[config.mk]
export PLATFORM = ihp-sg13g2
export DESIGN_NAME = fetch_stage
export DESIGN_NICKNAME = d
export VERILOG_FILES = /design/src/rtl/fetch_pkg.sv /design/src/rtl/fetch_skid_buffer.sv /design/src/rtl/fetch_stage.sv
export SDC_FILE = /design/constraint.sdc
export NUM_CORES = 1
export LEC_CHECK = 0
export BUFFER_PORTS_ARGS = -buffer_cell sg13g2_buf_2
export CAP_MARGIN = 20
export CORE_MARGIN = 20
export CORE_UTILIZATION = 60
export DETAILED_ROUTE_END_ITERATION = 8
export GPL_ROUTABILITY_DRIVEN = 0
export GPL_TIMING_DRIVEN = 1
export PLACE_DENSITY = 0.86
export SYNTH_ARGS = -nofsm -noshare
export SYNTH_HDL_FRONTEND = slang
export SYNTH_SLANG_ARGS = --single-unit
[constraint.sdc]
create_clock -name clk -period 2.51 [get_ports clk]
set_input_delay 0.753 -clock clk [delete_from_list [all_inputs] [get_ports clk]]
set_output_delay 0.753 -clock clk [all_outputs]
set_load 0.05 [all_outputs]
[src/rtl/fetch_pkg.sv]
// rtl/fetch_pkg.sv - shared types and constants for the instruction-fetch stage
package fetch_pkg;

  localparam int FETCH_N         = 32;
  localparam int PC_STEP_DEFAULT = 4;

  typedef enum logic [2:0] {
    BOOT,
    REQ,
    WAIT,
    SKID,
    DRAIN
  } fetch_state_t;

  typedef struct packed {
    logic [FETCH_N-1:0] pc;
    logic [FETCH_N-1:0] instr;
    logic [FETCH_N-1:0] pc_plus4;
  } fetch_bundle_t;

endpackage

[src/rtl/fetch_skid_buffer.sv]
// rtl/fetch_skid_buffer.sv - one-entry holding register for a fetch bundle
//
// Ports:
//   clk, reset   rising-edge clock, asynchronous active-low reset
//   load         capture load_data (ignored while clear or unload)
//   load_data    bundle to capture
//   unload       entry consumed downstream, empties the buffer
//   clear        discard the entry (redirect)
//   full         entry present
//   data         stored bundle
module fetch_skid_buffer
  import fetch_pkg::*;
(
  input  logic          clk,
  input  logic          reset,
  input  logic          load,
  input  fetch_bundle_t load_data,
  input  logic          unload,
  input  logic          clear,
  output logic          full,
  output fetch_bundle_t data
);

  always_ff @(posedge clk or negedge reset) begin
    if (!reset) begin
      full <= 1'b0;
      data <= '0;
    end else if (clear || unload) begin
      full <= 1'b0;
    end else if (load) begin
      full <= 1'b1;
      data <= load_data;
    end
  end

endmodule

[src/rtl/fetch_stage.sv]
// rtl/fetch_stage.sv - instruction-fetch stage with PC, one-outstanding imem requests and skid buffer
//
// Ports:
//   clk, reset                    rising-edge clock, asynchronous active-low reset
//   stall                         downstream not consuming this cycle
//   branch_taken, branch_target   redirect from EX (one-cycle pulse)
//   imem_req, imem_addr           fetch request (addr is the current pc)
//   imem_ready                    request accepted when imem_req & imem_ready
//   imem_rvalid, imem_rdata       one-cycle read response
//   if_valid, if_pc, if_instr,
//   if_pc_plus4                   bundle presented to the IF/ID register
//   perf_fetched,
//   perf_stall_cycles             saturating counters, only with FETCH_PERF_EN
//
// Build option: define FETCH_PERF_EN to add the performance counter ports.
module fetch_stage
  import fetch_pkg::*;
#(
  parameter int           N        = 32,
  parameter logic [N-1:0] RESET_PC = 32'h0000_0000,
  parameter int           PC_STEP  = PC_STEP_DEFAULT
) (
  input  logic         clk,
  input  logic         reset,
  input  logic         stall,
  input  logic         branch_taken,
  input  logic [N-1:0] branch_target,
  output logic         imem_req,
  output logic [N-1:0] imem_addr,
  input  logic         imem_ready,
  input  logic         imem_rvalid,
  input  logic [N-1:0] imem_rdata,
  output logic         if_valid,
  output logic [N-1:0] if_pc,
  output logic [N-1:0] if_instr,
  output logic [N-1:0] if_pc_plus4
`ifdef FETCH_PERF_EN
  ,
  output logic [31:0]  perf_fetched,
  output logic [31:0]  perf_stall_cycles
`endif
);

  fetch_state_t  state;
  logic [N-1:0]  pc;
  logic [N-1:0]  pc_next_seq;
  logic          consume;
  logic          out_free;
  logic          rsp_take;
  logic          rsp_skid;
  logic          skid_unload;
  logic          skid_full;
  fetch_bundle_t rsp_bundle;
  fetch_bundle_t skid_data;

  // Sequential PC wraps modulo 2^N; if_pc_plus4 reuses the same sum.
  assign pc_next_seq = pc + N'(PC_STEP);

  assign consume  = if_valid & ~stall;
  assign out_free = ~if_valid | consume;

  // A redirect in the same cycle drops the response outright.
  assign rsp_take    = (state == WAIT) & imem_rvalid & ~branch_taken & out_free;
  assign rsp_skid    = (state == WAIT) & imem_rvalid & ~branch_taken & ~out_free;
  assign skid_unload = skid_full & consume & ~branch_taken;

  assign rsp_bundle = '{pc: pc, instr: imem_rdata, pc_plus4: pc_next_seq};

  // Only REQ drives a request, and REQ is never entered with the skid occupied.
  assign imem_req  = (state == REQ);
  assign imem_addr = pc;

  fetch_skid_buffer u_skid (
    .clk       (clk),
    .reset     (reset),
    .load      (rsp_skid),
    .load_data (rsp_bundle),
    .unload    (skid_unload),
    .clear     (branch_taken),
    .full      (skid_full),
    .data      (skid_data)
  );

  always_ff @(posedge clk or negedge reset) begin
    if (!reset) begin
      state       <= BOOT;
      pc          <= RESET_PC;
      if_valid    <= 1'b0;
      if_pc       <= '0;
      if_instr    <= '0;
      if_pc_plus4 <= '0;
    end else begin
      // Output register: redirect > new load > consume.
      if (branch_taken) begin
        if_valid <= 1'b0;
      end else if (rsp_take) begin
        if_valid    <= 1'b1;
        if_pc       <= rsp_bundle.pc;
        if_instr    <= rsp_bundle.instr;
        if_pc_plus4 <= rsp_bundle.pc_plus4;
      end else if (skid_unload) begin
        if_valid    <= 1'b1;
        if_pc       <= skid_data.pc;
        if_instr    <= skid_data.instr;
        if_pc_plus4 <= skid_data.pc_plus4;
      end else if (consume) begin
        if_valid <= 1'b0;
      end

      if (branch_taken) begin
        pc <= branch_target;
      end else if (rsp_take || rsp_skid) begin
        pc <= pc_next_seq;
      end

      case (state)
        BOOT: state <= REQ;
        REQ: begin
          // An accepted old-PC request still owes a response; drain it.
          if (imem_ready) state <= branch_taken ? DRAIN : WAIT;
        end
        WAIT: begin
          if (branch_taken)  state <= imem_rvalid ? REQ : DRAIN;
          else if (rsp_take) state <= REQ;
          else if (rsp_skid) state <= SKID;
        end
        SKID: begin
          if (branch_taken || skid_unload) state <= REQ;
        end
        DRAIN: begin
          if (imem_rvalid) state <= REQ;
        end
        default: state <= BOOT;
      endcase
    end
  end

`ifdef FETCH_PERF_EN
  always_ff @(posedge clk or negedge reset) begin
    if (!reset) begin
      perf_fetched      <= '0;
      perf_stall_cycles <= '0;
    end else begin
      if (consume && (perf_fetched != 32'hFFFF_FFFF)) begin
        perf_fetched <= perf_fetched + 32'd1;
      end
      if (if_valid && stall && (perf_stall_cycles != 32'hFFFF_FFFF)) begin
        perf_stall_cycles <= perf_stall_cycles + 32'd1;
      end
    end
  end
`endif

endmodule

; ---- Word-level counts from Yosys, hierarchy flattened
; Cells that the tools add are included.
[totals]
reg_bits = 229
input_bits = 70
output_inout_bits = 130
wordCells = 65
[classes]
n_addsub = 1
eq_ne = 8
n_mux = 23
n_bitwise = 13
n_reduce_logical = 10
[ops]
columns = cell, n
row1 = $mux 32, 8
row2 = $add 32x3->32 const B, 1
row3 = $mux 3, 8
row4 = $pmux 3 s5, 1
row5 = $and 1x1->1, 7
row6 = $eq 3x2->1 const B, 2
row7 = $mux 1, 6
row8 = $reduce_bool 2->1, 3
row9 = $not 1->1, 5
row10 = $ne 2x2->1 const B, 2
row11 = $ne 4x4->1 const B, 1
row12 = $reduce_and 2->1, 2
row13 = $reduce_and 4->1, 1
row14 = $reduce_bool 4->1, 1
row15 = $eq 3x1->1 const B, 1
row16 = $eq 3x3->1 const B, 1
row17 = $logic_not 3->1, 1
row18 = $logic_or 1x1->1, 2
row19 = $ne 2x1->1 const B, 1
row20 = $or 1x1->1, 1

; ---- Logic depth before layout (Yosys ltp)
; Gate-level depths: netlist of the first run.
[logic_depth]
depth_word = 9
mapped_depth = 9

; ---- By module
; From an unflattened synthesis of the first run, not the netlist that was laid out.
[unflattened]
hier_cells = 829
hier_area_um2 = 20069.1
[modules_own_cells]
columns = mod, n_inst, cells_each, area_per_inst_um2, seq_area_each_um2
row1 = fetch_stage, 1, 621, 13227.0, 6466.5
row2 = fetch_skid_buffer, 1, 208, 6842.1, 4751.9

; ---- Worst setup path after synthesis of the first run
; OpenSTA, ideal clock, no wires.
[synth_timing]
path_kind = input port to flip-flop
from = input port stall
to = register if_instr[0]
setup_time_ps = 127
arrival_time_ps = 1625
t_required_ps = 2383
path_slack_ps = 758
path_stages = 8
path_buffers = 4
cell_sequence = nand3b_1 > nor2_1 > buf_1 > buf_1 > buf_2 > buf_1 > a21oi_1 > o21ai_1
[synth_between]
elab_chain_len = 6
elab_cells_between_ends = 9
classes_between = mux: 1 / bitwise: 6 / reduce/logical: 2
[synth_lines]
columns = item, line
row1 = start: declaration, fetch_stage.sv:25  ; input logic stall,
row2 = $not 1->1 (*), fetch_stage.sv:59  ; assign consume = if_valid & ~stall;
row3 = $and 1x1->1 (*), fetch_stage.sv:59
row4 = $or 1x1->1 / $and 1x1->1 (equally long branches), "fetch_stage.sv:60, fetch_stage.sv:65"
row5 = "$and 1x1->1, on equally long branches", "fetch_stage.sv:63, fetch_stage.sv:65"
row6 = $reduce_bool 2->1 (no source line), -
row7 = $reduce_and 2->1 (no source line), -
row8 = end signal: assignment, fetch_stage.sv:99  ; if_instr <= rsp_bundle.instr;
row9 = end signal: assignment, fetch_stage.sv:104  ; if_instr <= skid_data.instr;
row10 = end: declaration, fetch_stage.sv:35  ; output logic [N-1:0] if_instr,
; Mark *: on every way between the ends. The rest lies on a longest branch, timed or not.
; A chain may end at the register's enable or synchronous reset.

; ---- Worst setup path after layout of the first run
[layout_timing]
from = input port imem_rvalid
to = register if_pc[2]
[layout_between]
elab_chain_len = 5
elab_cells_between_ends = 6
classes_between = mux: 1 / bitwise: 3 / reduce/logical: 2
[layout_lines]
columns = item, line
row1 = start: declaration, fetch_stage.sv:31  ; input logic imem_rvalid,
row2 = $and 1x1->1 (*) (3 in a row), fetch_stage.sv:63  ; assign rsp_take = (state == WAIT) & imem_rvalid & ~branch_taken & out_free;
row3 = $reduce_bool 2->1 (no source line), -
row4 = $reduce_and 2->1 (no source line), -
row5 = end signal: assignment, fetch_stage.sv:98  ; if_pc <= rsp_bundle.pc;
row6 = end signal: assignment, fetch_stage.sv:103  ; if_pc <= skid_data.pc;
row7 = end: declaration, fetch_stage.sv:34  ; output logic [N-1:0] if_pc,
; Marks and branches as above.

==> impl_results.md, run 1 <==
- Compound-Gate Fraction of Synth Area: 0.1056
- Pwr Density: 539.9 nW/um^2
- Post-layout net count: 1398
- Launch point of the worst reg-to-reg path: imem_addr[4]
- Cell Int Power: 9.044 mW
- Critical Path Start Type: primary input
- Leakage power: roughly 690 nW
- Critical setup path kind: in -> reg
- Pre-CTS setup slack: 0.2827 ns
- Number of different library cells in the post-synthesis netlist: 27
- Post-Synthesis Net Count: about 1100
- Top cells by count, synth: 225 x dfrbpq_1, 141 x nand2_1, 126 x o21ai_1
- Worst-case setup margin in the final layout: ~0.53 ns
- Worst reg2reg setup slack: 0.58 ns
- Required time of the critical path: 2.66 ns
- Resized Gates After CTS: 0
- Setup fix buffers added after clock tree synthesis: 0
- Congestion Overflow GR: 0
- Top_reg_cell synth: dfrbpq_1
- Synthesis Warnings: 1
- Num rows: 46
- Post-synthesis sequential element count: approximately 230
- Result of the run: completed
- Num CTS Buffers: 38
- Maximum root-to-sink buffer count: 3
- Vertical die dimension: 219.6 um
- Vias per cell: 6.236
- Die area: 48230 sq um
- Routed wl Metal3: 17600 um
- Hold Buf Count CTS: 0
- Hold EP: u_skid.data[5]
- Sw power: 3.424 mW
- Die X-Extent: 219.6 um
- Tot GR Track Use: 0.1062
- Post-synthesis mux area share: 0.09093
- Input/output buffers: ~200
- Post-layout util: 0.7418
- Metal4 Routed Length: between 900 and 1000 um
- Clock root buffer master: buf_8
- Sink count of the clock tree: approximately 230
- Iteration-0 DRC Markers: 497
- Avg Synthesized Cell Area: 18.67 sq um
- Maximum number of pins on one net before global-route repair: 9
- Part of the Yosys area used for sequential elements: 0.5695
- Layout overhead on the synthesized area: 19.30%
- Total number of tap cells: 0
- Antenna diode instance count: 0
- Fin crit share: 0.7893
- R2r worst-path depth: 6
- Number of max-fanout violations in the final report: 0
- Post-route antenna net violation count: 0
- Hold Crit Start: u_skid.data[5]
- Placeable Area: 31130 sq um
- Top-Level Pins: 200
- Worst Path Max Fanout: 8
- Vias in the first global route: between 8000 and 9000
- Min-Delay Path Class: reg -> reg
- Cells after Synth: 1037
- Wire length on Metal2: between 20000 and 25000 um
- Number of max-cap violations: 0
- Clock-pin slew on the worst setup and hold paths: 0.02 ns
- Unrepaired setup endpoints after global routing: no
- Clock tree from TritonCTS: done
- Max-slew headroom at the worst pin: 0.8065
- Crit path arrival time: 2.13 ns
- Fraction of the mapped netlist area in simple logic gates: 0.1389
- Number of antenna violations at the first check in global routing: 0
- Upper clock frequency limit: slightly above 0.5 GHz
- Minimum period implied by the final worst setup slack: 1.981 ns
- Number of design rule violations left after detail routing: 0
- Share of final-layout standard cells stronger than drive strength 1: 0.1923
- Fraction of power consumed by combinational cells: 0.238
- Crit. End Element: flip-flop
- Number of pins with negative max-slew slack in the final report: 0
- Area of the mapped netlist: 19360 sq um
- Final setup vio count: 0
- Initial Util: 0.6218
- Final Hold Violating Endpoints: 0
- Reg-to-Reg End: u_skid.data[21]
- CTS HTree Levels: 3
- Most frequent cell after synthesis: dfrbpq_1
- Final-layout setup total negative slack: 0 ns
- Fraction of power consumed by sequential logic: 0.501
- Proportion of total power due to net switching: 0.2746
- First-pass GRT wire length: 60090 um
- Worst skew pair latency: 0.29 ns
- Peak VDD IR: 9568 uV
- Main combinational cell family by area after synthesis: simple AND/OR/NAND/NOR gates
- Routed wirelength normalized by instance count: roughly 30 um
- Biggest area contributors in the synthesized netlist: dfrbpq_1 57%, mux2_1 9.1%, o21ai_1 5.9%
- Hold depth: 2
- Routed WL: ~39000 um
- Final hold slack: 0.2830 ns
- Area fraction of the dominant cell type after synthesis: 0.5695
- Pre-Repair DR Iteration Count: 4
- Post-synthesis share of cell area spent on xor and xnor gates: 0.04424
- Worst clock skew on the final layout: between 0.008 and 0.009 ns
- Total number of vias: 8300
- Post-detailed-placement half-perimeter wirelength: 29890 um
- Post-synth top area cell: dfrbpq_1
- Clock Power Share: 0.260
- Worst-margin pin slew: 0.4852 ns
final cells by class:
class / instances / area (sq um)
Clock buffer: 42 / 1709
Clock inverter: 1 / 5.443
Fill cell: 1233 / 8040
Inverter: 4 / 21.77
Multi-Input combinational cell: 702 / 7350
Sequential cell: 225 / 11020
Timing Repair Buffer: 357 / 2983
power by group through the flow:
stage | sequential, mW | clock (mW) | combinational [mW]
global placement | 6.27 | 0 | 2.90
global route | 6.31 | 3.38 | 3.15
finish | 6.25 | 3.25 | 2.97
floorplan | 7.34 | 0 | 0.925
CTS | 6.25 | 3.25 | 2.99
detailed placement | 6.28 | 0 | 2.96
metrics by stage:
stage | power (mW) | cell area [sq um] | instances
floorplan | 8.261 | 19360 | 1037
global placement | 9.171 | 21380 | 1288
detailed placement | 9.243 | 21380 | 1288
CTS | 12.50 | 23090 | 1331
global route | 12.85 | 23090 | 1331
finish | 12.47 | 23090 | 1331
worst max-delay path, stage by stage:
cell     delay [ns]
buf_2          0.07
nor2b_1        0.16
nand2_1        0.18
nor3_1         0.25
buf_2          0.17
buf_1          0.17
buf_1          0.20
nand2_1        0.11
o21ai_1        0.06
kinds of logic (layout without fill, tap and decap cells):
logic type             Yosys count  in the layout
AO/OA/AOI/OAI                  225            225
flip-flops                     225            225
AND/OR/NAND/NOR                321            321
XOR/XNOR                        59             59
multiplexers                    97             97
buffers and inverters          110            404
layer usage:
metal   track usage  part of all wire  vias up
Metal5            0                 0        -
Metal1            -                 -     4266
Metal2       0.2697              0.53     3868
Metal3       0.1660              0.45      166
Metal4    0.0006411             0.024        0
sequential cells by signal, summed over array words and instances, names as in the netlist:
signal	flops
if_pc_plus4	30
if_valid	1
u_skid.data	94
u_skid.full	1
if_instr	32
imem_addr	32
state	3
if_pc	32
worst max path at each step:
stage / start / to / slack [ns] / depth (start not counted)
after floorplan: stall / if_instr[0] / 0.76 / 8
after global placement: imem_rvalid / if_pc[21] / 0.37 / 9
after detailed placement: imem_rvalid / if_pc[2] / 0.28 / 9
after CTS: imem_rvalid / if_pc[2] / 0.58 / 9
after global routing: imem_addr[5] / u_skid.data[21] / 0.47 / 6
final: imem_rvalid / if_pc[2] / 0.53 / 9
placed cells by master, fill, tap and decap left out:
master	instances
a22oi_1	2
o21ai_1	126
nor3_1	12
mux2_1	97
nand2b_1	3
nand2_1	141
xnor2_1	26
buf_2	208
nor2_1	43
nor4_2	3
buf_1	147
nand4_1	12
or2_1	2
and2_1	4
xor2_1	33
buf_4	2
and4_1	3
buf_16	33
inv_1	5
or4_2	1
nand3b_1	5
dfrbpq_1	225
buf_8	9
nor4_1	5
nand3_1	20
nor2b_1	67
a21oi_1	97
Note: power is estimated with default switching activity, not from simulation.
==> run 2, diff against run 1 <==
Settings changed: CORE_UTILIZATION 60 to 51, PLACE_DENSITY 0.86 to 0.77.
Clock period 2.51 ns to 1.6 ns, I/O delays scaled along.
==> run 2 against run 1 <==
Effect of this change: clock skew decreased by 0.0033 ns; cell area increased by 3.6%; utilization decreased by 9.1 points; sequential cell count unchanged.
==> impl_results.md, run 2 (synthesized netlist as in run 1, its figures left out) <==
- Result of the run: completed
- Largest delay share family, worst path: simple AND/OR/NAND/NOR gates
- Placeable Area: 36740 sq um
- Die area: roughly 55000 sq um
- CP max stage cell: or4_2
- Iteration-0 DRC Markers: 361
- Critical setup path kind: reg -> reg
- Wire length on Metal2: slightly above 20000 um
- Area of the multi-input gates: 7357 sq um
- Leakage power: 989.0 nW
- Congestion Overflow GR: 0
- Placed cells: 1323
- Max-slew headroom at the worst pin: 0.8552
- Share of final-layout standard cells stronger than drive strength 1: 0.2449
- Routed wirelength normalized by instance count: 28.92 um
- Number of pins with negative max-slew slack in the final report: 0
- Post-route antenna net violation count: 0
- Number of buffers and inverters on the critical path: 2
- Cell Int Power: about 14 mW
- Cell Area, Placed: 22170 sq um
- Clock tree from TritonCTS: done
- Final Total Pwr: 19.57 mW
- Fraction of power consumed by combinational cells: 0.241
- Hold Buf Count CTS: 0
- Worst-case setup margin in the final layout: 0.1103 ns
- Worst-margin pin slew: 0.3631 ns
- Critical Path Start Type: flip-flop
- Final-layout setup total negative slack: 0 ns
- Register with the highest flop count: u_skid.data
- Final Hold Violating Endpoints: 0
- Vias per cell: 6.050
- Fin crit share: 0.9311
- Number of max-cap violations: 0
- Number of design rule violations left after detail routing: 0
- Required time of the critical path: 1.76 ns
- Vertical die dimension: roughly 230 um
- Upper clock frequency limit: between 0.6 and 0.7 GHz
- Metal4 Routed Length: 964 um
- Die X-Extent: ~230 um
- Total number of tap cells: 0
- Minimum period implied by the final worst setup slack: 1.490 ns
- Post-layout util: 0.6512
- FF+latch area: 11030 sq um
- Fill cells: 1732
- Routed wl Metal3: 18250 um
- Antenna diode instance count: 0
- Sink count of the clock tree: 225
- Layout overhead on the synthesized area: 23.60%
- Most frequent standard cell in the layout excluding fill and tap cells: buf_2
- Num CTS Buffers: 38
- Number of max-fanout violations in the final report: 0
- Commonest non-fill, non-tap cells in the layout: 248 x buf_2, 223 x dfrbpq_1, 140 x nand2_1
- Crit path arrival time: 1.65 ns
- Top-Level Pins: 200
- Pre-CTS setup slack: -0.07291 ns
- Final non-filler cell area: 23920 sq um
- Final hold slack: roughly 0.28 ns
- Worst Path Max Fanout: 7
- Clock root buffer master: buf_8
- Routed WL: 39560 um
- Maximum number of pins on one net before global-route repair: 9
- Worst clock skew on the final layout: roughly 0.005 ns
- Post-layout net count: 1435
- Number of antenna violations at the first check in global routing: 0
- Initial Util: 0.5268
- Tot GR Track Use: 0.09350
- Pre-Repair DR Iteration Count: 5
- Clock Power Share: 0.260
- First-pass GRT wire length: 60470 um
- Sequence of cells on the critical path: nand4_1 > buf_2 > or4_2 > buf_2 > nor3_1 > xnor2_1 > a21oi_1
- Maximum root-to-sink buffer count: 3
- Crit. End Element: flip-flop
- Non-filler instance count after layout: approximately 1400
- Sw power: between 5 and 6 mW
- Slowest Stage Delay on Critical Path: 0.34 ns
- Peak VDD IR: 15830 uV
- Final setup vio count: 0
- Input/output buffers: a little under 200
- Clock-pin slew on the worst setup and hold paths: 0.03 ns
- CTS HTree Levels: 3
- Pwr Density: 817.8 nW/um^2
- Top cell by count, worst path: buf_2
- Vias in the first global route: between 8000 and 9000
- Min-Delay Path Class: reg -> reg
- Worst reg2reg setup slack: around 0.11 ns
- Total number of vias: 8276
- Post-detailed-placement half-perimeter wirelength: 30430 um
- Worst skew pair latency: 0.29 ns
- Proportion of total power due to net switching: 0.2723
- Unrepaired setup endpoints after global routing: no
- Num rows: 50
- Max reg flops: 94
- Fraction of power consumed by sequential logic: 0.498
run 2: power by group through the flow:
stage | Clock, mW | Sequential [mW] | Combinational [mW]
final | 5.09 | 9.75 | 4.72
after global routing | 5.32 | 9.85 | 5.04
after CTS | 5.12 | 9.76 | 4.77
after detailed placement | 0 | 9.81 | 4.73
after global placement | 0 | 9.79 | 4.67
after floorplan | 0 | 11.5 | 1.45
run 2: worst register-to-register path, delay by kind of cell (launching register included):
kind | cells | stage delay, ns
flops | 1 | 0.22
compound gates | 1 | 0.10
buf+inv | 2 | 0.28
xor+xnor | 1 | 0.15
simple gates | 3 | 0.61
run 2: final timing paths:
kind                            cells past startpoint            start         endpoint
worst max-delay path                                7    imem_addr[12]  if_pc_plus4[25]
worst min-delay path                                2  u_skid.data[13]  u_skid.data[13]
worst max register to register                      7    imem_addr[12]  if_pc_plus4[25]
worst min register to register                      2  u_skid.data[13]  u_skid.data[13]
max in group asynchronous                           3            reset  u_skid.data[54]
min in group asynchronous                           2            reset  u_skid.data[74]
run 2: layout make-up:
class	instances	share of cell area
flip-flops and latches	225	0.4609
multi-input cells	702	0.3075
repair buffers	394	0.1590
clock buffers	42	0.07144
inverters	4	0.0009101
clock inverters	1	0.0002275
run 2: metal layers:
layer | GRT usage | up-vias | part of all wire
Metal1 | - | 4341 | -
Metal2 | 0.2239 | 3821 | 0.51
Metal3 | 0.1536 | 114 | 0.46
Metal4 | 0.004304 | 0 | 0.024
Metal5 | 0 | - | 0
run 2: timing repair:
action	in CTS	in global routing
endpoints found under the setup margin	0	31
setup buffers	0	2
resized for setup	0	2
endpoints found under the hold margin	0	0
==> run 3, diff against run 2 <==
Settings changed: SYNTH_HIERARCHICAL set to 1.
==> run 3 against run 2 <==
Effect of this change: worst setup slack better by 0.042 ns; total power fell by 0.38%; critical path type unchanged; cell area up 1.3%; sequential power up 0.9%; count of clock-buffer cells in the layout is the same; synthesized cell count down 20%; via count decreased by 14%; clock skew up 0.0037 ns; critical path depth is 1 higher; sequential share of layout area up 0.21 points; combinational power fell by 2%.
==> impl_results.md, run 3 <==
- Result of the run: completed
- Part of the Yosys area used for sequential elements: 0.5590
- Top cells by count, synth: 288 x mux2_1, 229 x dfrbpq_1, 53 x nand2_1
- CTS HTree Levels: 3
- Reg-to-Reg End: imem_addr[24]
- Routed WL: 38100 um
- Top cell by count, worst path: nand4_1
- Post-synthesis share of cell area spent on xor and xnor gates: 0.04195
- Final non-filler cell area: around 24000 sq um
- Avg Synthesized Cell Area: 24.21 sq um
- Sequence of cells on the critical path: nand4_1 > buf_1 > nor4_2 > buf_2 > buf_8 > nand4_1 > xor2_1 > o21ai_1
- Area of the multi-input gates: 7728 sq um
- Number of buffers and inverters on the critical path: 3
- Launch point of the worst reg-to-reg path: imem_addr[13]
- Sink count of the clock tree: roughly 230
- Final setup vio count: 0
- Layout overhead on the synthesized area: 20.75%
- Total number of tap cells: 0
- Vias per cell: 6.114
- Post-synthesis sequential element count: 229
- Top_reg_cell synth: dfrbpq_1
- Pwr Density: 804.4 nW/um^2
- Iteration-0 DRC Markers: between 200 and 250
- Biggest area contributors in the synthesized netlist: dfrbpq_1 56%, mux2_1 26%, xnor2_1 2.1%
- Clock Power Share: 0.259
- Number of design rule violations left after detail routing: 0
- Maximum number of pins on one net before global-route repair: 9
- Num rows: 51
- R2r worst-path depth: 8
- Pre-Repair DR Iteration Count: 4
- FF+latch area: 11220 sq um
- Routed wirelength normalized by instance count: 32.90 um
- Leakage power: 1075 nW
- Fill cells: 1729
- Setup fix buffers added after clock tree synthesis: 0
- Number of antenna violations at the first check in global routing: 0
- Crit path arrival time: approximately 1.6 ns
- Tot GR Track Use: 0.08710
- Input/output buffers: slightly below 200
- Final Hold Violating Endpoints: 0
- Congestion Overflow GR: 0
- Most frequent standard cell in the layout excluding fill and tap cells: mux2_1
- Clock tree from TritonCTS: done
- Critical Path Start Type: flip-flop
- Total number of vias: 7080
- Post-Synthesis Net Count: 899
- Share of final-layout standard cells stronger than drive strength 1: 0.2746
- CP max stage cell: nand4_1
- Post-route antenna net violation count: 0
- Antenna diode instance count: 0
- Proportion of total power due to net switching: 0.2562
- Cell Int Power: 14.50 mW
- Initial Util: 0.5264
- Die X-Extent: around 240 um
- Min-Delay Path Class: reg -> reg
- Main combinational cell family by area after synthesis: multiplexers
- Max reg flops: 96
- Fraction of power consumed by sequential logic: 0.505
- Pre-CTS setup slack: -0.05299 ns
- Post-layout net count: 1226
- Largest delay share family, worst path: simple AND/OR/NAND/NOR gates
- Critical setup path kind: reg -> reg
- Clock root buffer master: buf_8
- Placeable Area: 38120 sq um
- Worst-margin pin slew: 0.3463 ns
- Max-slew headroom at the worst pin: 0.8619
- Global routing Metal2 resource utilization: 0.2042
- Upper clock frequency limit: 0.6909 GHz
- Cells after Synth: 829
- Slowest Stage Delay on Critical Path: 0.25 ns
- Area fraction of the dominant cell type after synthesis: 0.5590
- Worst clock skew on the final layout: about 0.0087 ns
- Final hold slack: 0.3151 ns
- Worst-case setup margin in the final layout: 0.1526 ns
- Number of pins with negative max-slew slack in the final report: 0
- Number of max-fanout violations in the final report: 0
- Hold depth: 1
- Crit. End Element: flip-flop
- Required time of the critical path: 1.76 ns
- Resized Gates After CTS: 0
- Synthesis Warnings: 4
- Post-detailed-placement half-perimeter wirelength: 29680 um
- Worst skew pair latency: 0.29 ns
- Sw power: around 5.0 mW
- Hold Buf Count CTS: 0
- Clock-pin slew on the worst setup and hold paths: 0.02 ns
- Compound-Gate Fraction of Synth Area: 0.01835
- Number of max-cap violations: 0
- Top-Level Pins: 200
- Hold EP: u_skid/data[7]
- Worst Path Max Fanout: 8
- Cell Area, Placed: roughly 23000 sq um
- First-pass GRT wire length: slightly below 60000 um
- Worst reg2reg setup slack: 0.15 ns
- Vertical die dimension: 238.4 um
- Register with the highest flop count: u_skid/data
- Metal4 routing resource usage after global routing: 0
- Fraction of power consumed by combinational cells: 0.236
- Vias in the first global route: 8006
- Busiest layer in global routing: Metal2
- Fraction of the mapped netlist area in simple logic gates: 0.06301
- Die area: 56820 sq um
- Post-synth top area cell: dfrbpq_1
- Unrepaired setup endpoints after global routing: no
- Most frequent cell after synthesis: mux2_1
- Commonest non-fill, non-tap cells in the layout: 288 x mux2_1, 229 x dfrbpq_1, 227 x buf_2
- Fin crit share: 0.9046
- Post-synthesis mux area share: 0.2614
- Maximum root-to-sink buffer count: 3
- Number of different library cells in the post-synthesis netlist: 29
- Metal3 Resource Use GR: 0.1496
- Hold Crit Start: u_skid/data[7]
- Area of the mapped netlist: 20070 sq um
- Peak VDD IR: 12480 uV
- Minimum period implied by the final worst setup slack: 1.447 ns
- Num CTS Buffers: 38
[run 3: cell types whose count changed after synthesis, sizes merged, moves of 7 or more]
cell and delta:
nor2b -64, nor2 -35, nor3 -7, a21oi -94, nand2 -88, mux2 +192
buf -32, o21ai -90
[run 3: power by group through the flow]
stage | registers [mW] | logic [mW] | clock network, mW
final | 9.84 | 4.61 | 5.04
after CTS | 9.85 | 4.67 | 5.07
after detailed placement | 9.90 | 4.65 | 0
after global routing | 9.94 | 4.88 | 5.27
after floorplan | 11.5 | 1.54 | 0
after global placement | 9.89 | 4.58 | 0
[run 3: final cells by class]
cell class	count	area share
Sequential cell	229	0.4629
Multi-Input combinational cell	522	0.3189
Timing Repair Buffer	361	0.1476
Clock buffer	42	0.06963
Inverter	4	0.0008985
[run 3: layer usage]
metal | part of all wire | wire length (um)
Metal3 | 0.47 | 18070
Metal5 | 0 | 0
Metal2 | 0.52 | 19790
Metal4 | 0.0062 | 238
[run 3: how the worst max path moves through the flow]
stage	startpoint	endpoint	slack (ns)	cells after the start
detailed placement	imem_rvalid	if_pc[24]	-0.05	8
global route	imem_addr[2]	imem_addr[13]	0.007	6
finish	imem_addr[13]	imem_addr[24]	0.15	8
floorplan	branch_taken	u_skid/data[83]	0.02	9
CTS	imem_addr[2]	u_skid/data[12]	0.08	6
global placement	imem_rvalid	u_skid/data[76]	-0.02	7
[run 3: through the flow]
stage | total power, mW | TNS, ns | utilization | cells
detailed placement | 14.55 | -0.8719 | 0.5911 | 1116
finish | 19.49 | 0 | 0.6356 | 1158
CTS | 19.60 | 0 | 0.6354 | 1158
global placement | 14.47 | -0.4635 | 0.5911 | 1116
global route | 20.10 | 0 | 0.6356 | 1158
floorplan | 13.08 | 0 | - | 829
[run 3: cell families (layout without fill, tap and decap cells)]
| kind of cell | Yosys count | count (layout) |
|---|---|---|
| compound gates | 40 | 40 |
| xor+xnor | 58 | 58 |
| simple gates | 135 | 135 |
| buf+inv | 78 | 407 |
| mux | 289 | 289 |
| flops | 229 | 229 |
